==> config.mk <==
export PLATFORM = asap7
export DESIGN_NAME = ov7670_config_seq_flat
export DESIGN_NICKNAME = d
export VERILOG_FILES = /design/src/rtl/ov7670_config_seq_if.sv /design/src/rtl/ov7670_config_seq.sv /design/src/flat_wrapper.sv
export SDC_FILE = /design/constraint.sdc
export NUM_CORES = 1
export LEC_CHECK = 0
export ABC_AREA = 1
export BUFFER_PORTS_ARGS = -buffer_cell BUFx2_ASAP7_75t_R
export CAP_MARGIN = 20
export CORE_UTILIZATION = 52
export CORNER = BC
export CTS_BUF_LIST = BUFx16f_ASAP7_75t_R
export CTS_CLUSTER_DIAMETER = 10
export DETAILED_ROUTE_END_ITERATION = 6
export GPL_TIMING_DRIVEN = 0
export PLACE_DENSITY = 0.84
export SYNTH_ARGS = -nofsm -noshare
export SYNTH_HDL_FRONTEND = slang
export SYNTH_SLANG_ARGS = --single-unit
export TNS_END_PERCENT = 10
==> constraint.sdc <==
# times in ps, capacitances in fF
create_clock -name clk -period 205 [get_ports clk]
set_input_delay 41 -clock clk [delete_from_list [all_inputs] [get_ports clk]]
set_output_delay 41 -clock clk [all_outputs]
set_load 0.5 [all_outputs]
==> src/rtl/ov7670_config_seq_if.sv <==
// ----------------------------------------------------------------------------
// ov7670_config_seq_if
// Command channel between the OV7670 config sequencer and the SCCB master.
//   cmd_valid  master->slave  write request
//   cmd_ready  slave->master  request accepted
//   cmd_reg    master->slave  register address of the write
//   cmd_data   master->slave  register value of the write
//   cmd_done   slave->master  one-cycle pulse when the write finishes
//   cmd_nack   slave->master  qualifies cmd_done; 1 = camera did not ACK
// ----------------------------------------------------------------------------
interface ov7670_config_seq_if;
    logic       cmd_valid;
    logic       cmd_ready;
    logic [7:0] cmd_reg;
    logic [7:0] cmd_data;
    logic       cmd_done;
    logic       cmd_nack;

    modport master (
        output cmd_valid, cmd_reg, cmd_data,
        input  cmd_ready, cmd_done, cmd_nack
    );

    modport slave (
        input  cmd_valid, cmd_reg, cmd_data,
        output cmd_ready, cmd_done, cmd_nack
    );
endinterface

==> src/rtl/ov7670_config_seq.sv <==
// ----------------------------------------------------------------------------
// ov7670_config_seq
// Walks the camera-init ROM from address 0 on start, issuing one SCCB register
// write per entry, honouring delay / end-of-list markers and retrying NACKs.
//   clk, rst        clock, synchronous active-high reset
//   start_i         pulse that begins a configuration pass
//   rom_addr_o      registered ROM address (data valid one clk later)
//   rom_data_i      ROM word: [15:8] register, [7:0] value
//   cmd_if          command channel to the SCCB master (master modport)
//   busy_o          pass in progress
//   done_o          pass completed successfully (sticky)
//   error_o         retries exhausted (sticky); rom_addr_o holds failing entry
//   write_count_o   acknowledged writes in the current pass (saturating)
// ----------------------------------------------------------------------------
module ov7670_config_seq #(
    parameter int unsigned ADDRW        = 8,
    parameter int unsigned DELAY_CYCLES = 250000,
    parameter int unsigned MAX_RETRY    = 3,
    parameter logic [15:0] END_WORD     = 16'hFFFF,
    parameter logic [15:0] DELAY_WORD   = 16'hFFF0
) (
    input  logic                      clk,
    input  logic                      rst,
    input  logic                      start_i,
    output logic [ADDRW-1:0]          rom_addr_o,
    input  logic [15:0]               rom_data_i,
    ov7670_config_seq_if.master       cmd_if,
    output logic                      busy_o,
    output logic                      done_o,
    output logic                      error_o,
    output logic [ADDRW:0]            write_count_o
);

    localparam int unsigned DW = (DELAY_CYCLES > 1) ? $clog2(DELAY_CYCLES) : 1;
    localparam int unsigned RW = (MAX_RETRY > 0) ? $clog2(MAX_RETRY + 1) : 1;

    localparam logic [DW-1:0]    DLY_LOAD  = DW'(DELAY_CYCLES - 1);
    localparam logic [RW-1:0]    RETRY_MAX = RW'(MAX_RETRY);
    localparam logic [ADDRW-1:0] ADDR_LAST = {ADDRW{1'b1}};
    localparam logic [ADDRW:0]   WC_MAX    = {1'b1, {ADDRW{1'b0}}};

    typedef enum logic [2:0] {
        S_IDLE, S_FETCH, S_DECODE, S_ISSUE, S_WAIT_DONE, S_DELAY, S_DONE, S_ERR
    } state_e;

    state_e           state_q, state_d;
    logic [ADDRW-1:0] rom_addr_q, rom_addr_d;
    logic             cmd_valid_q, cmd_valid_d;
    logic [7:0]       cmd_reg_q, cmd_reg_d;
    logic [7:0]       cmd_data_q, cmd_data_d;
    logic             busy_q, busy_d;
    logic             done_q, done_d;
    logic             error_q, error_d;
    logic [ADDRW:0]   wc_q, wc_d;
    logic [RW-1:0]    retry_q, retry_d;
    logic [DW-1:0]    dly_q, dly_d;

    logic start_ok_c;
    logic handshake_c;
    logic ack_c;
    logic nack_c;
    logic advance_c;
    logic last_c;

    // Event decode shared by the next-state and output processes
    always_comb begin
        start_ok_c  = start_i && (state_q inside {S_IDLE, S_DONE, S_ERR});
        handshake_c = cmd_valid_q && cmd_if.cmd_ready;
        ack_c       = (state_q == S_WAIT_DONE) && cmd_if.cmd_done && !cmd_if.cmd_nack;
        nack_c      = (state_q == S_WAIT_DONE) && cmd_if.cmd_done &&  cmd_if.cmd_nack;
        advance_c   = ack_c || ((state_q == S_DELAY) && (dly_q == '0));
        last_c      = (rom_addr_q == ADDR_LAST);
    end

    // State and datapath registers
    always_ff @(posedge clk) begin
        if (rst) begin
            state_q     <= S_IDLE;
            rom_addr_q  <= '0;
            cmd_valid_q <= 1'b0;
            cmd_reg_q   <= '0;
            cmd_data_q  <= '0;
            busy_q      <= 1'b0;
            done_q      <= 1'b0;
            error_q     <= 1'b0;
            wc_q        <= '0;
            retry_q     <= '0;
            dly_q       <= '0;
        end else begin
            state_q     <= state_d;
            rom_addr_q  <= rom_addr_d;
            cmd_valid_q <= cmd_valid_d;
            cmd_reg_q   <= cmd_reg_d;
            cmd_data_q  <= cmd_data_d;
            busy_q      <= busy_d;
            done_q      <= done_d;
            error_q     <= error_d;
            wc_q        <= wc_d;
            retry_q     <= retry_d;
            dly_q       <= dly_d;
        end
    end

    // Next-state logic
    always_comb begin
        state_d = state_q;
        unique case (state_q)
            S_IDLE, S_DONE, S_ERR: if (start_ok_c) state_d = S_FETCH;
            S_FETCH:               state_d = S_DECODE;
            S_DECODE: begin
                if (rom_data_i == END_WORD)        state_d = S_DONE;
                else if (rom_data_i == DELAY_WORD) state_d = S_DELAY;
                else                               state_d = S_ISSUE;
            end
            S_ISSUE:     if (handshake_c) state_d = S_WAIT_DONE;
            S_WAIT_DONE: begin
                if (ack_c)                        state_d = last_c ? S_DONE : S_FETCH;
                else if (nack_c && retry_q < RETRY_MAX) state_d = S_ISSUE;
                else if (nack_c)                  state_d = S_ERR;
            end
            S_DELAY:     if (advance_c) state_d = last_c ? S_DONE : S_FETCH;
            default:     state_d = S_IDLE;
        endcase
    end

    // Next values of the registered outputs and datapath
    always_comb begin
        rom_addr_d = rom_addr_q;
        cmd_reg_d  = cmd_reg_q;
        cmd_data_d = cmd_data_q;
        wc_d       = wc_q;
        retry_d    = retry_q;
        dly_d      = dly_q;

        if (start_ok_c) begin
            rom_addr_d = '0;
            retry_d    = '0;
            wc_d       = '0;
        end

        if (state_q == S_DECODE) begin
            if (rom_data_i == DELAY_WORD) begin
                dly_d = DLY_LOAD;
            end else if (rom_data_i != END_WORD) begin
                cmd_reg_d  = rom_data_i[15:8];
                cmd_data_d = rom_data_i[7:0];
            end
        end

        if (state_q == S_DELAY && dly_q != '0) begin
            dly_d = dly_q - DW'(1);
        end

        if (ack_c) begin
            retry_d = '0;
            if (wc_q != WC_MAX) wc_d = wc_q + (ADDRW+1)'(1);
        end else if (nack_c && retry_q < RETRY_MAX) begin
            retry_d = retry_q + RW'(1);
        end

        // Last entry terminates the list implicitly, so the address stays put
        if (advance_c && !last_c) begin
            rom_addr_d = rom_addr_q + ADDRW'(1);
        end

        cmd_valid_d = (state_d == S_ISSUE);
        busy_d      = !(state_d inside {S_IDLE, S_DONE, S_ERR});
        done_d      = (state_d == S_DONE);
        error_d     = (state_d == S_ERR);
    end

    assign rom_addr_o       = rom_addr_q;
    assign cmd_if.cmd_valid = cmd_valid_q;
    assign cmd_if.cmd_reg   = cmd_reg_q;
    assign cmd_if.cmd_data  = cmd_data_q;
    assign busy_o           = busy_q;
    assign done_o           = done_q;
    assign error_o          = error_q;
    assign write_count_o    = wc_q;

endmodule

==> src/flat_wrapper.sv <==
// flat-port wrapper written by rule: the top's interface ports become plain ports
module ov7670_config_seq_flat 
#(
    parameter int unsigned ADDRW        = 8,
    parameter int unsigned DELAY_CYCLES = 250000,
    parameter int unsigned MAX_RETRY    = 3,
    parameter logic [15:0] END_WORD     = 16'hFFFF,
    parameter logic [15:0] DELAY_WORD   = 16'hFFF0
)
  (clk, rst, start_i, rom_addr_o, rom_data_i, busy_o, done_o, error_o, write_count_o, cmd_if_cmd_valid, cmd_if_cmd_reg, cmd_if_cmd_data, cmd_if_cmd_ready, cmd_if_cmd_done, cmd_if_cmd_nack);
  ov7670_config_seq_if cmd_if_i ();
  input  logic clk;
  input  logic rst;
  input  logic start_i;
  output logic [ADDRW-1:0] rom_addr_o;
  input  logic [15:0] rom_data_i;
  output logic busy_o;
  output logic done_o;
  output logic error_o;
  output logic [ADDRW:0] write_count_o;
  output wire logic [$bits(cmd_if_i.cmd_valid)-1:0] cmd_if_cmd_valid;
  output wire logic [$bits(cmd_if_i.cmd_reg)-1:0] cmd_if_cmd_reg;
  output wire logic [$bits(cmd_if_i.cmd_data)-1:0] cmd_if_cmd_data;
  input wire logic [$bits(cmd_if_i.cmd_ready)-1:0] cmd_if_cmd_ready;
  input wire logic [$bits(cmd_if_i.cmd_done)-1:0] cmd_if_cmd_done;
  input wire logic [$bits(cmd_if_i.cmd_nack)-1:0] cmd_if_cmd_nack;
  assign cmd_if_cmd_valid = cmd_if_i.cmd_valid;
  assign cmd_if_cmd_reg = cmd_if_i.cmd_reg;
  assign cmd_if_cmd_data = cmd_if_i.cmd_data;
  assign cmd_if_i.cmd_ready = cmd_if_cmd_ready;
  assign cmd_if_i.cmd_done = cmd_if_cmd_done;
  assign cmd_if_i.cmd_nack = cmd_if_cmd_nack;
  ov7670_config_seq #(.ADDRW(ADDRW), .DELAY_CYCLES(DELAY_CYCLES), .MAX_RETRY(MAX_RETRY), .END_WORD(END_WORD), .DELAY_WORD(DELAY_WORD)) u_core (.clk(clk), .rst(rst), .start_i(start_i), .rom_addr_o(rom_addr_o), .rom_data_i(rom_data_i), .cmd_if(cmd_if_i), .busy_o(busy_o), .done_o(done_o), .error_o(error_o), .write_count_o(write_count_o));
endmodule
==> results of run 1 <==
-- power groups by stage --
stage                     logic, µW  registers [µW]  clock network (µW)
final                           233             514                 625
after global routing            244             515                 643
after CTS                       222             513                 627
after detailed placement        218             523                   0
after global placement          217             522                   0
after floorplan                 166             521                   0
-- critical path, cell delays in order (launching register included) --
cell                  delay [ps]
DFFHQNx2_ASAP7_75t_R          53
INVx3_ASAP7_75t_R             11
OR3x2_ASAP7_75t_R             32
INVx2_ASAP7_75t_R             12
NAND2x2_ASAP7_75t_R           13
INVx3_ASAP7_75t_R             13
NOR2x2_ASAP7_75t_R            15
INVx4_ASAP7_75t_R             15
OA21x2_ASAP7_75t_R            18
OA21x2_ASAP7_75t_R            15
-- Yosys cell counts, types with 8 or more instances --
library cell / instances
DFFHQNx1_ASAP7_75t_R: 60
AND3x1_ASAP7_75t_R: 16
INVx1_ASAP7_75t_R: 74
BUFx2_ASAP7_75t_R: 8
NAND3x1_ASAP7_75t_R: 8
NOR2x1_ASAP7_75t_R: 41
NAND2x1_ASAP7_75t_R: 57
OA21x2_ASAP7_75t_R: 21
AOI21x1_ASAP7_75t_R: 19
AND2x2_ASAP7_75t_R: 17
AO21x1_ASAP7_75t_R: 19
OA211x2_ASAP7_75t_R: 23
OAI21x1_ASAP7_75t_R: 12
NAND2x2_ASAP7_75t_R: 8
-- metal layers --
layer  vias to the layer above  global-route usage
M3                         183               0.170
M4                          36              0.0275
M1                        1557                   -
M2                        2015               0.177
M5                           0              0.0353
M6                           0                   0
M7                           -                   0
-- stage by stage --
stage | total power (µW) | area (µm²) | setup TNS, ps | hold WS [ps] | instances
global route | 1400 | 64.7 | -178 | 26.3 | 603
CTS | 1360 | 63.1 | -36.2 | 26.3 | 591
floorplan | 687 | 51.3 | -106 | 44.6 | 426
finish | 1370 | 64.7 | -35.1 | 25.5 | 603
global placement | 739 | 57.5 | -642 | 45.9 | 555
detailed placement | 740 | 57.5 | -709 | 47.2 | 555
-- how the worst min path moves through the flow --
stage	slack, ps	start	end
6_report	25	rom_data_i[6]	u_core.cmd_if.cmd_data[6]
4_1_cts	26	rom_data_i[6]	u_core.cmd_if.cmd_data[6]
3_5_place_dp	47	u_core.dly_q[3]	u_core.dly_q[3]
5_1_grt	26	rom_data_i[6]	u_core.cmd_if.cmd_data[6]
2_1_floorplan	45	u_core.dly_q[3]	u_core.dly_q[3]
3_3_place_gp	46	u_core.dly_q[3]	u_core.dly_q[3]
-- cell families after synthesis --
kind of cell | Yosys count
XOR/XNOR | 5
flip-flops | 60
buffers and inverters | 92
AO/OA/AOI/OAI | 99
AND/OR/NAND/NOR | 170
-- final cells by class --
class / count / area [µm²] / share of cell area
tap: 72 / 2.10 / 0.0325
sequential: 60 / 17.6 / 0.271
timing repair buffer: 88 / 6.93 / 0.107
clock inverter: 7 / 0.423 / 0.00654
multi-input combinational: 275 / 29.8 / 0.461
buffer: 12 / 1.24 / 0.0192
clock buffer: 9 / 2.89 / 0.0446
inverter: 80 / 3.73 / 0.0577
-- timing repair --
item,in CTS,in global routing
setup buffers,19,12
endpoints found under the hold margin,0,0
setup endpoints to repair,45,40
gates resized for setup,15,9
pin swaps,21,24
hold buffers,0,0
cloned,1,0
==> flow_results.xml, run 1 <==
<?xml version="1.0" encoding="UTF-8"?>
<metrics>
  <group name="outcome">
    <metric name="run_status" unit="">complete, but fails checks</metric>
    <metric name="failing_checks" unit="">setup timing</metric>
  </group>
  <group name="logic_synthesis">
    <metric name="synth_largest_type_area_fraction" unit="">0.342</metric>
    <metric name="post_synth_instance_area" unit="µm²">51.1</metric>
    <metric name="seq_area_frac_synth" unit="">0.342</metric>
    <metric name="yosysUniqueCellTypes" unit="">32</metric>
    <metric name="synthesized_area_fraction_occupied_by_and_or_nand_nor_cells" unit="">0.337</metric>
    <metric name="synth-async-reset-ratio" unit="">0</metric>
    <metric name="post_synth_main_area_contributors" unit="">DFFHQNx1_ASAP7_75t_R 34%, NAND2x1_ASAP7_75t_R 9.7%, NOR2x1_ASAP7_75t_R 7.0%, INVx1_ASAP7_75t_R 6.3%, OA211x2_ASAP7_75t_R 5.2%</metric>
    <metric name="syn-instance-count" unit="">426</metric>
    <metric name="yosys_register_bits" unit="">60</metric>
    <metric name="dominant_combinational_cell_family_by_area_after_synthesis" unit="">simple AND/OR/NAND/NOR gates</metric>
    <metric name="synth.yosys.warnings" unit="">1</metric>
    <metric name="compound_cell_area_share_of_the_yosys_netlist" unit="">0.214</metric>
    <metric name="ys.flop_type" unit="">DFFHQNx1_ASAP7_75t_R</metric>
    <metric name="adder_cell_fraction_of_synth_area" unit="">0</metric>
    <metric name="avgSynthCellArea" unit="µm²">0.120</metric>
    <metric name="most_area_hungry_cell_type_in_the_yosys_netlist" unit="">DFFHQNx1_ASAP7_75t_R</metric>
    <metric name="synth.net_count" unit="">448</metric>
    <metric name="post_synth_xor_area_fraction" unit="">0.0157</metric>
  </group>
  <group name="clock_network">
    <metric name="clkLatencyLatePin" unit="ps">38</metric>
    <metric name="tritoncts.num_buffers" unit="">9</metric>
    <metric name="clock_tree.root_cell" unit="">BUFx16f_ASAP7_75t_R</metric>
    <metric name="htree_levels" unit="">3</metric>
    <metric name="clock_tree.buffer_depth" unit="">2</metric>
    <metric name="cts.clk_slew.worst_paths" unit="ps">8</metric>
    <metric name="cts_num_sinks" unit="">60</metric>
    <metric name="tritoncts_clock_tree" unit="">done</metric>
  </group>
  <group name="sta">
    <metric name="period_needed" unit="ps">211</metric>
    <metric name="final.period_utilization" unit="">1.03</metric>
    <metric name="max-slew-margin-rel" unit="">0.836</metric>
    <metric name="setup_violations" unit="">11</metric>
    <metric name="number_of_max_slew_violations_in_the_final_report" unit="">0</metric>
    <metric name="timing.clock.skew" unit="ps">3.42</metric>
    <metric name="worst-slew-pin-transition" unit="ps">52.5</metric>
    <metric name="highest_clock_rate" unit="MHz">4730</metric>
    <metric name="grt_setup_unrepaired" unit="">true</metric>
    <metric name="total_count_of_hold_check_failures_in_the_final_report" unit="">0</metric>
    <metric name="final.setup.worst_slack" unit="ps">-6.45</metric>
  </group>
  <group name="worst_setup_path">
    <metric name="worst_r2r_startpoint" unit="">u_core.state_q[0]</metric>
    <metric name="worst-endpoint-arrival" unit="ps">238</metric>
    <metric name="worstRegToRegCells" unit="">9</metric>
    <metric name="cp-end-kind" unit="">flip-flop</metric>
    <metric name="startpoint_type" unit="">flip-flop</metric>
    <metric name="worst-path-max-fanout" unit="">10</metric>
    <metric name="ff_to_ff_setup_slack" unit="ps">-6</metric>
    <metric name="cp.required" unit="ps">232</metric>
    <metric name="reg2reg_to" unit="">u_core.dly_q[16]</metric>
    <metric name="worstSetupStartpoint" unit="">u_core.state_q[0]</metric>
    <metric name="worstSetupEndpoint" unit="">u_core.dly_q[16]</metric>
    <metric name="setup.worst_path.class" unit="">reg -&gt; reg</metric>
  </group>
  <group name="detailed_routing">
    <metric name="postRouteWirelength" unit="µm">950</metric>
    <metric name="post-route-drc-count" unit="">0</metric>
    <metric name="post_drt_wl_per_cell" unit="µm">1.58</metric>
    <metric name="drt-m2-wl" unit="µm">354</metric>
    <metric name="wl_m3" unit="µm">473</metric>
    <metric name="m4_wirelength" unit="µm">89</metric>
    <metric name="routed.top_layer" unit="">M5</metric>
    <metric name="postRouteAntennaNets" unit="">0</metric>
    <metric name="router_iterations_before_antenna_repair" unit="">3</metric>
    <metric name="drt_first_iter_violations" unit="">48</metric>
    <metric name="via_per_inst" unit="">6.29</metric>
    <metric name="dr_total_vias" unit="">3791</metric>
  </group>
  <group name="pwr">
    <metric name="netSwitchingPower" unit="µW">361</metric>
    <metric name="ir_worst_vdd" unit="mV">9.26</metric>
    <metric name="power.combinational.fraction" unit="">0.170</metric>
    <metric name="share_seq_of_total_power" unit="">0.374</metric>
    <metric name="internal-power" unit="µW">1010</metric>
    <metric name="power.share.clock" unit="">0.456</metric>
    <metric name="power_leakage" unit="µW">0.0462</metric>
    <metric name="powerDensity" unit="mW/mm²">21200</metric>
    <metric name="netSwitchingFraction" unit="">0.263</metric>
  </group>
  <group name="global_route">
    <metric name="first_global_vias" unit="">3664</metric>
    <metric name="grt-ovfl-total" unit="">0</metric>
    <metric name="grt_max_degree" unit="">11</metric>
    <metric name="global_route_wire_length_before_repair" unit="µm">1530</metric>
    <metric name="track_usage" unit="">0.0840</metric>
  </group>
  <group name="layout">
    <metric name="layout_commonest_cell" unit="">INVx1_ASAP7_75t_R</metric>
    <metric name="layout-area-overhead-vs-synth" unit="%">26.4</metric>
    <metric name="antennaDiodeCount" unit="">0</metric>
    <metric name="top_register_by_number_of_flip_flops" unit="">u_core.dly_q</metric>
    <metric name="largest_register_ff_count" unit="">18</metric>
    <metric name="layout.nets" unit="">548</metric>
    <metric name="finish.utilization" unit="">0.673</metric>
    <metric name="most_frequent_cells_in_the_layout" unit="">71 x INVx1_ASAP7_75t_R, 64 x BUFx2_ASAP7_75t_R, 56 x DFFHQNx1_ASAP7_75t_R</metric>
    <metric name="fill_cells" unit="">455</metric>
    <metric name="drive_gt1_frac" unit="">0.422</metric>
  </group>
  <group name="die">
    <metric name="floorplan.io_pins" unit="">59</metric>
    <metric name="chipHeight" unit="µm">11.9</metric>
    <metric name="initial_core_util" unit="">0.532</metric>
    <metric name="width_of_the_die" unit="µm">11.9</metric>
    <metric name="design.die.area" unit="µm²">142</metric>
    <metric name="placement_rows" unit="">36</metric>
    <metric name="core-area" unit="µm²">96.1</metric>
  </group>
  <group name="placement">
    <metric name="numPortBuffers" unit="">57</metric>
    <metric name="place.detailed.hpwl" unit="µm">676</metric>
    <metric name="dp_slack" unit="ps">-26.2</metric>
    <metric name="gpl.final_weighted_congestion" unit="">0.559</metric>
  </group>
  <group name="run">
    <metric name="maxCapViolCount" unit="">0</metric>
  </group>
  <group name="worst_hold_path">
    <metric name="hold-path-cell-count" unit="">2</metric>
    <metric name="path_type_of_the_worst_min_delay_path" unit="">in -&gt; reg</metric>
  </group>
</metrics>
Note: power is estimated with default switching activity, not from simulation.
==> run 2: changes to the inputs <==
--- a/config.mk
+++ b/config.mk
@@ -8,13 +8,13 @@
 export ABC_AREA = 1
 export BUFFER_PORTS_ARGS = -buffer_cell BUFx2_ASAP7_75t_R
 export CAP_MARGIN = 20
-export CORE_UTILIZATION = 52
+export CORE_UTILIZATION = 58
 export CORNER = BC
 export CTS_BUF_LIST = BUFx16f_ASAP7_75t_R
 export CTS_CLUSTER_DIAMETER = 10
 export DETAILED_ROUTE_END_ITERATION = 6
 export GPL_TIMING_DRIVEN = 0
-export PLACE_DENSITY = 0.84
+export PLACE_DENSITY = 0.88
 export SYNTH_ARGS = -nofsm -noshare
 export SYNTH_HDL_FRONTEND = slang
 export SYNTH_SLANG_ARGS = --single-unit
==> constraint.sdc (replaced) <==
# times in ps, capacitances in fF
create_clock -name clk -period 210 [get_ports clk]
set_input_delay 42 -clock clk [delete_from_list [all_inputs] [get_ports clk]]
set_output_delay 42 -clock clk [all_outputs]
set_load 0.5 [all_outputs]
==> flow_results.xml, run 2 (synthesis gave the netlist of run 1 again) <==
<?xml version="1.0" encoding="UTF-8"?>
<metrics>
  <group name="detailed_routing">
    <metric name="via_per_inst" unit="">6.37</metric>
    <metric name="post_drt_wl_per_cell" unit="µm">1.64</metric>
    <metric name="dr_total_vias" unit="">3813</metric>
    <metric name="postRouteWirelength" unit="µm">985</metric>
    <metric name="router_iterations_before_antenna_repair" unit="">4</metric>
    <metric name="drt_first_iter_violations" unit="">82</metric>
    <metric name="postRouteAntennaNets" unit="">0</metric>
    <metric name="post-route-drc-count" unit="">0</metric>
  </group>
  <group name="worst_setup_path">
    <metric name="cp.required" unit="ps">241</metric>
    <metric name="worstRegToRegCells" unit="">11</metric>
    <metric name="cp_cell_sequence" unit="">NAND2x1 -&gt; NOR2x1 -&gt; NAND2x1 -&gt; NOR2x2 -&gt; NAND2x2 -&gt; OAI21x1 -&gt; AOI21x1 -&gt; NOR2x2 -&gt; BUFx3 -&gt; OAI21x1 -&gt; NOR2x1</metric>
    <metric name="worst-endpoint-arrival" unit="ps">247</metric>
    <metric name="cp-end-kind" unit="">flip-flop</metric>
    <metric name="worst-path-max-fanout" unit="">4</metric>
    <metric name="crit_path_top_delay_cell" unit="">DFFHQNx1_ASAP7_75t_R</metric>
    <metric name="setup.worst_path.class" unit="">reg -&gt; reg</metric>
    <metric name="startpoint_type" unit="">flip-flop</metric>
    <metric name="timing.critical_path.slowest_cell_delay" unit="ps">39</metric>
  </group>
  <group name="clock_network">
    <metric name="clock_tree.buffer_depth" unit="">2</metric>
    <metric name="cts.clk_slew.worst_paths" unit="ps">8</metric>
    <metric name="htree_levels" unit="">3</metric>
    <metric name="tritoncts_clock_tree" unit="">done</metric>
    <metric name="tritoncts.num_buffers" unit="">9</metric>
    <metric name="cts_num_sinks" unit="">60</metric>
    <metric name="cts_hold_repair.buffers" unit="">0</metric>
    <metric name="clock_tree.root_cell" unit="">BUFx16f_ASAP7_75t_R</metric>
    <metric name="clkLatencyLatePin" unit="ps">36</metric>
  </group>
  <group name="layout">
    <metric name="layout-area-overhead-vs-synth" unit="%">25.6</metric>
    <metric name="layout.nets" unit="">548</metric>
    <metric name="drive_gt1_frac" unit="">0.414</metric>
    <metric name="antennaDiodeCount" unit="">0</metric>
    <metric name="largest_register_ff_count" unit="">18</metric>
    <metric name="layout_commonest_cell" unit="">INVx1_ASAP7_75t_R</metric>
    <metric name="multi_input_comb_area" unit="µm²">29.6</metric>
    <metric name="fill_cells" unit="">428</metric>
    <metric name="finish.cell_count_without_fillers" unit="">599</metric>
    <metric name="most_frequent_cells_in_the_layout" unit="">72 x INVx1_ASAP7_75t_R, 64 x BUFx2_ASAP7_75t_R, 56 x DFFHQNx1_ASAP7_75t_R</metric>
    <metric name="top_register_by_number_of_flip_flops" unit="">u_core.dly_q</metric>
    <metric name="regArea" unit="µm²">17.6</metric>
  </group>
  <group name="die">
    <metric name="core-area" unit="µm²">85.8</metric>
    <metric name="chipHeight" unit="µm">11.4</metric>
    <metric name="placement_rows" unit="">34</metric>
    <metric name="width_of_the_die" unit="µm">11.4</metric>
    <metric name="floorplan.io_pins" unit="">59</metric>
    <metric name="design.die.area" unit="µm²">130</metric>
    <metric name="initial_core_util" unit="">0.596</metric>
  </group>
  <group name="worst_hold_path">
    <metric name="path_type_of_the_worst_min_delay_path" unit="">in -&gt; reg</metric>
    <metric name="hold-path-cell-count" unit="">2</metric>
  </group>
  <group name="global_route">
    <metric name="first_global_vias" unit="">3638</metric>
    <metric name="track_usage" unit="">0.0948</metric>
    <metric name="grt_max_degree" unit="">11</metric>
    <metric name="global_route_wire_length_before_repair" unit="µm">1570</metric>
    <metric name="grt-ovfl-total" unit="">0</metric>
  </group>
  <group name="pwr">
    <metric name="power.combinational.fraction" unit="">0.161</metric>
    <metric name="power_leakage" unit="µW">0.0457</metric>
    <metric name="netSwitchingFraction" unit="">0.255</metric>
    <metric name="internal-power" unit="µW">1020</metric>
    <metric name="netSwitchingPower" unit="µW">351</metric>
    <metric name="ir_worst_vdd" unit="mV">8.88</metric>
    <metric name="power.share.clock" unit="">0.474</metric>
    <metric name="powerDensity" unit="mW/mm²">21400</metric>
    <metric name="share_seq_of_total_power" unit="">0.365</metric>
  </group>
  <group name="sta">
    <metric name="highest_clock_rate" unit="MHz">4640</metric>
    <metric name="final.setup.tns" unit="ps">-27.9</metric>
    <metric name="period_needed" unit="ps">216</metric>
    <metric name="final.setup.worst_slack" unit="ps">-5.63</metric>
    <metric name="grt_setup_unrepaired" unit="">true</metric>
    <metric name="total_count_of_hold_check_failures_in_the_final_report" unit="">0</metric>
    <metric name="number_of_max_slew_violations_in_the_final_report" unit="">0</metric>
    <metric name="final.period_utilization" unit="">1.03</metric>
    <metric name="worst-slew-pin-transition" unit="ps">52.7</metric>
    <metric name="setup_violations" unit="">9</metric>
    <metric name="max-slew-margin-rel" unit="">0.835</metric>
    <metric name="timing.clock.skew" unit="ps">2.40</metric>
  </group>
  <group name="outcome">
    <metric name="run_status" unit="">complete, but fails checks</metric>
    <metric name="failing_checks" unit="">setup timing</metric>
  </group>
  <group name="placement">
    <metric name="dpl.cell_count" unit="">551</metric>
    <metric name="gpl.final_weighted_congestion" unit="">0.544</metric>
    <metric name="dp_slack" unit="ps">-22.5</metric>
    <metric name="numPortBuffers" unit="">57</metric>
    <metric name="place.detailed.hpwl" unit="µm">684</metric>
  </group>
  <group name="run">
    <metric name="maxCapViolCount" unit="">0</metric>
  </group>
</metrics>
==> run 2: cell count changes in the layout (fill, tap and decap cells not counted), moves of 2 or more <==
cell | before | now
BUFx6f_ASAP7_75t_R | 6 | 1
BUFx3_ASAP7_75t_R | 30 | 32
BUFx4f_ASAP7_75t_R | 0 | 2
INVx3_ASAP7_75t_R | 6 | 4
==> run 2: repair_timing <==
item                                    CTS  global route
cloned                                    1             1
setup buffers                            19            12
pin swaps                                15            22
endpoints found under the hold margin     0             0
resized for setup                        10             5
endpoints found under the setup margin   37            36
==> run 2: area by class of cell <==
type                            count  area share
Multi-Input combinational cell    275       0.460
Inverter                           80      0.0576
Sequential cell                    60       0.273
Timing Repair inverter              1    0.000908
Timing Repair Buffer               88       0.107
Buffer                             11      0.0152
Clock buffer                       10      0.0499
Clock inverter                      6     0.00545
Tap cell                           68      0.0309
==> run 2: per-layer routing <==
| layer | track usage | vias to the layer above | wire length, µm |
|---|---|---|---|
| M6 | 0 | 0 | 0 |
| M2 | 0.194 | 2029 | 356 |
| M5 | 0.0328 | 0 | 33 |
| M4 | 0.0345 | 38 | 92 |
| M3 | 0.200 | 189 | 503 |
| M1 | - | 1557 | - |
| M7 | 0 | - | 0 |
==> run 2: worst max-delay path, delay by kind of cell (launching register included) <==
| kind | cells | cell delay, ps |
|---|---|---|
| buf+inv | 1 | 17 |
| compound gates | 3 | 48 |
| simple gates | 7 | 104 |
| flops | 1 | 39 |
==> run 2: power by group through the flow <==
stage | Combinational, µW | Sequential [µW] | Clock, µW
detailed placement | 213 | 510 | 0
global placement | 211 | 509 | 0
finish | 222 | 501 | 651
CTS | 216 | 501 | 653
floorplan | 162 | 508 | 0
global route | 233 | 502 | 671
==> run 2: stage by stage <==
| step | util | hold WS, ps | area [µm²] | total power, µW |
|---|---|---|---|---|
| 6_report | 0.749 | 27.8 | 64.3 | 1370 |
| 5_1_grt | 0.749 | 26.7 | 64.3 | 1410 |
| 4_1_cts | 0.735 | 27.2 | 63.1 | 1370 |
| 3_5_place_dp | 0.669 | 46.4 | 57.4 | 723 |
| 3_3_place_gp | 0.669 | 45.7 | 57.4 | 720 |
| 2_1_floorplan | - | 44.6 | 51.3 | 670 |
==> run 2: final timing paths <==
path / start / end / slack, ps
max: u_core.dly_q[10] / u_core.busy_o / -6
min reg2reg: u_core.dly_q[3] / u_core.dly_q[3] / 47
min: rom_data_i[5] / u_core.cmd_if.cmd_data[5] / 28
max reg2reg: u_core.dly_q[10] / u_core.busy_o / -6
==> run 3: changes to the inputs <==
--- a/config.mk
+++ b/config.mk
@@ -10,7 +10,7 @@
 export CAP_MARGIN = 20
 export CORE_UTILIZATION = 58
 export CORNER = BC
-export CTS_BUF_LIST = BUFx16f_ASAP7_75t_R
+export CTS_BUF_LIST = BUFx8_ASAP7_75t_R BUFx16f_ASAP7_75t_R
 export CTS_CLUSTER_DIAMETER = 10
 export DETAILED_ROUTE_END_ITERATION = 6
 export GPL_TIMING_DRIVEN = 0
==> constraint.sdc (replaced) <==
# times in ps, capacitances in fF
create_clock -name clk -period 220 [get_ports clk]
set_input_delay 44 -clock clk [delete_from_list [all_inputs] [get_ports clk]]
set_output_delay 44 -clock clk [all_outputs]
set_load 0.5 [all_outputs]
==> flow_results.xml, run 3 (synthesis gave the netlist of run 1 again) <==
<?xml version="1.0" encoding="UTF-8"?>
<metrics>
  <group name="global_route">
    <metric name="grt-ovfl-total" unit="">0</metric>
    <metric name="track_usage" unit="">0.0916</metric>
    <metric name="grt_max_degree" unit="">11</metric>
    <metric name="global_route_wire_length_before_repair" unit="µm">1520</metric>
    <metric name="first_global_vias" unit="">3600</metric>
  </group>
  <group name="clock_network">
    <metric name="tritoncts_clock_tree" unit="">done</metric>
    <metric name="cts_num_sinks" unit="">60</metric>
    <metric name="htree_levels" unit="">3</metric>
    <metric name="clock_tree.root_cell" unit="">BUFx8_ASAP7_75t_R</metric>
    <metric name="clkLatencyLatePin" unit="ps">40</metric>
    <metric name="clock_tree.buffer_depth" unit="">2</metric>
    <metric name="tritoncts.num_buffers" unit="">9</metric>
    <metric name="cts_hold_repair.buffers" unit="">0</metric>
    <metric name="cts.clk_slew.worst_paths" unit="ps">11</metric>
  </group>
  <group name="layout">
    <metric name="fill_cells" unit="">449</metric>
    <metric name="largest_register_ff_count" unit="">18</metric>
    <metric name="finish.cell_count_without_fillers" unit="">590</metric>
    <metric name="final_area" unit="µm²">62.0</metric>
    <metric name="drive_gt1_frac" unit="">0.406</metric>
    <metric name="most_frequent_cells_in_the_layout" unit="">73 x INVx1_ASAP7_75t_R, 65 x BUFx2_ASAP7_75t_R, 55 x NAND2x1_ASAP7_75t_R</metric>
    <metric name="antennaDiodeCount" unit="">0</metric>
    <metric name="layout_commonest_cell" unit="">INVx1_ASAP7_75t_R</metric>
    <metric name="layout.nets" unit="">540</metric>
    <metric name="top_register_by_number_of_flip_flops" unit="">u_core.dly_q</metric>
    <metric name="layout-area-overhead-vs-synth" unit="%">21.2</metric>
  </group>
  <group name="worst_setup_path">
    <metric name="worst-endpoint-arrival" unit="ps">246</metric>
    <metric name="startpoint_type" unit="">flip-flop</metric>
    <metric name="setup.worst_path.class" unit="">reg -&gt; reg</metric>
    <metric name="ff_to_ff_setup_slack" unit="ps">4</metric>
    <metric name="worstRegToRegCells" unit="">11</metric>
    <metric name="worst_r2r_startpoint" unit="">u_core.dly_q[8]</metric>
    <metric name="reg2reg_to" unit="">u_core.busy_o</metric>
    <metric name="cp.required" unit="ps">250</metric>
    <metric name="cp-end-kind" unit="">flip-flop</metric>
    <metric name="worst-path-max-fanout" unit="">4</metric>
  </group>
  <group name="die">
    <metric name="design.die.area" unit="µm²">130</metric>
    <metric name="chipHeight" unit="µm">11.4</metric>
    <metric name="width_of_the_die" unit="µm">11.4</metric>
    <metric name="floorplan.io_pins" unit="">59</metric>
    <metric name="core-area" unit="µm²">85.8</metric>
    <metric name="initial_core_util" unit="">0.596</metric>
    <metric name="placement_rows" unit="">34</metric>
  </group>
  <group name="placement">
    <metric name="placedInstanceArea" unit="µm²">57.3</metric>
    <metric name="dp_slack" unit="ps">-14.8</metric>
    <metric name="place.detailed.hpwl" unit="µm">682</metric>
    <metric name="numPortBuffers" unit="">57</metric>
    <metric name="gpl.final_weighted_congestion" unit="">0.545</metric>
    <metric name="dpl.cell_count" unit="">551</metric>
  </group>
  <group name="pwr">
    <metric name="ir_worst_vdd" unit="mV">6.08</metric>
    <metric name="power_leakage" unit="µW">0.0427</metric>
    <metric name="final_total_power" unit="µW">1070</metric>
    <metric name="powerDensity" unit="mW/mm²">17200</metric>
  </group>
  <group name="outcome">
    <metric name="run_status" unit="">finished, final reports clean</metric>
  </group>
  <group name="detailed_routing">
    <metric name="postRouteAntennaNets" unit="">0</metric>
    <metric name="router_iterations_before_antenna_repair" unit="">3</metric>
    <metric name="via_per_inst" unit="">6.23</metric>
    <metric name="post-route-drc-count" unit="">0</metric>
    <metric name="postRouteWirelength" unit="µm">924</metric>
    <metric name="drt_first_iter_violations" unit="">33</metric>
    <metric name="dr_total_vias" unit="">3676</metric>
    <metric name="post_drt_wl_per_cell" unit="µm">1.57</metric>
  </group>
  <group name="worst_hold_path">
    <metric name="hold_end" unit="">u_core.cmd_if.cmd_data[6]</metric>
    <metric name="worst_hold_startpoint" unit="">rom_data_i[6]</metric>
    <metric name="path_type_of_the_worst_min_delay_path" unit="">in -&gt; reg</metric>
    <metric name="hold-path-cell-count" unit="">2</metric>
  </group>
  <group name="run">
    <metric name="maxCapViolCount" unit="">0</metric>
  </group>
  <group name="sta">
    <metric name="total_count_of_hold_check_failures_in_the_final_report" unit="">0</metric>
    <metric name="max-slew-margin-rel" unit="">0.837</metric>
    <metric name="worst-slew-pin-transition" unit="ps">52.1</metric>
    <metric name="grt_setup_unrepaired" unit="">true</metric>
    <metric name="final.period_utilization" unit="">0.981</metric>
    <metric name="setup_violations" unit="">0</metric>
    <metric name="final.setup.worst_slack" unit="ps">4.26</metric>
    <metric name="timing.clock.skew" unit="ps">2.42</metric>
    <metric name="highest_clock_rate" unit="MHz">4640</metric>
    <metric name="number_of_max_slew_violations_in_the_final_report" unit="">0</metric>
    <metric name="period_needed" unit="ps">216</metric>
  </group>
</metrics>
run 3: changes by cell type in the layout (fill, tap and decap cells not counted), moves of 2 or more:
| cell | previous run | this run |
|---|---|---|
| DFFHQNx1_ASAP7_75t_R | 56 | 54 |
| INVx2_ASAP7_75t_R | 10 | 7 |
| BUFx16f_ASAP7_75t_R | 10 | 0 |
| BUFx3_ASAP7_75t_R | 32 | 25 |
| BUFx4f_ASAP7_75t_R | 2 | 0 |
| DFFHQNx2_ASAP7_75t_R | 4 | 6 |
| BUFx8_ASAP7_75t_R | 0 | 11 |
run 3: metrics by stage:
step	utilization	hold slack (ps)	TNS, ps
6_report	0.723	25.3	0
5_1_grt	0.723	25.1	-2.72
4_1_cts	0.701	25.4	-1.22
3_5_place_dp	0.668	46.7	-299
3_3_place_gp	0.668	45.6	-232
2_1_floorplan	-	44.6	0
run 3: how the worst max path moves through the flow:
stage,startpoint,endpoint,slack (ps),depth (start not counted)
after global routing,u_core.dly_q[0],u_core.busy_o,-3,11
after CTS,u_core.dly_q[0],u_core.busy_o,-1,11
after detailed placement,rom_data_i[7],u_core.dly_q[12],-15,12
final,u_core.dly_q[8],u_core.busy_o,4,11
after global placement,rom_data_i[7],u_core.dly_q[1],-15,12
after floorplan,u_core.state_q[0],u_core.dly_q[16],0.3,9
run 3: worst max-delay path, stage by stage (launching register included):
cell                  delay [ps]
DFFHQNx2_ASAP7_75t_R          50
NAND2x2_ASAP7_75t_R           16
NOR2x2_ASAP7_75t_R            11
NAND2x2_ASAP7_75t_R           13
NOR2x2_ASAP7_75t_R            13
NAND2x2_ASAP7_75t_R           15
OAI21x1_ASAP7_75t_R           19
AOI21x1_ASAP7_75t_R           17
NOR2x2_ASAP7_75t_R            17
NAND2x1_ASAP7_75t_R           14
NOR2x1_ASAP7_75t_R            10
NOR2x1_ASAP7_75t_R             9
run 3: what timing repair did:
item,CTS,global route
setup buffers,4,19
hold endpoints to repair,0,0
setup endpoints to repair,29,14
cloned,1,0
pin swaps,6,16
resized for setup,10,7
run 3: layout make-up:
class / count / area (µm²) / share of cell area
plain buffers: 12 / 1.05 / 0.0169
repair buffers: 80 / 6.17 / 0.0995
flip-flops and latches: 60 / 17.6 / 0.284
clock buffers: 11 / 1.92 / 0.0310
clock inverters: 4 / 0.204 / 0.00329
inverters: 80 / 3.70 / 0.0597
multi-input cells: 275 / 29.4 / 0.474
well taps: 68 / 1.98 / 0.0320
run 3: power breakdown:
group	total, µW	internal [µW]	switching [µW]
clock	383	229	154
combinational	208	96.2	112
sequential	475	457	17.8
total	1070	783	283
run 3: layer usage:
layer  up-vias  global-route usage  part of all wire  wire length, µm
M4          40              0.0307             0.080               74
M7           -                   0                 0                0
M3         173               0.190              0.50              466
M5           0              0.0377             0.038               35
M6           0                   0                 0                0
M1        1540                   -                 -                -
M2        1923               0.187              0.38              348
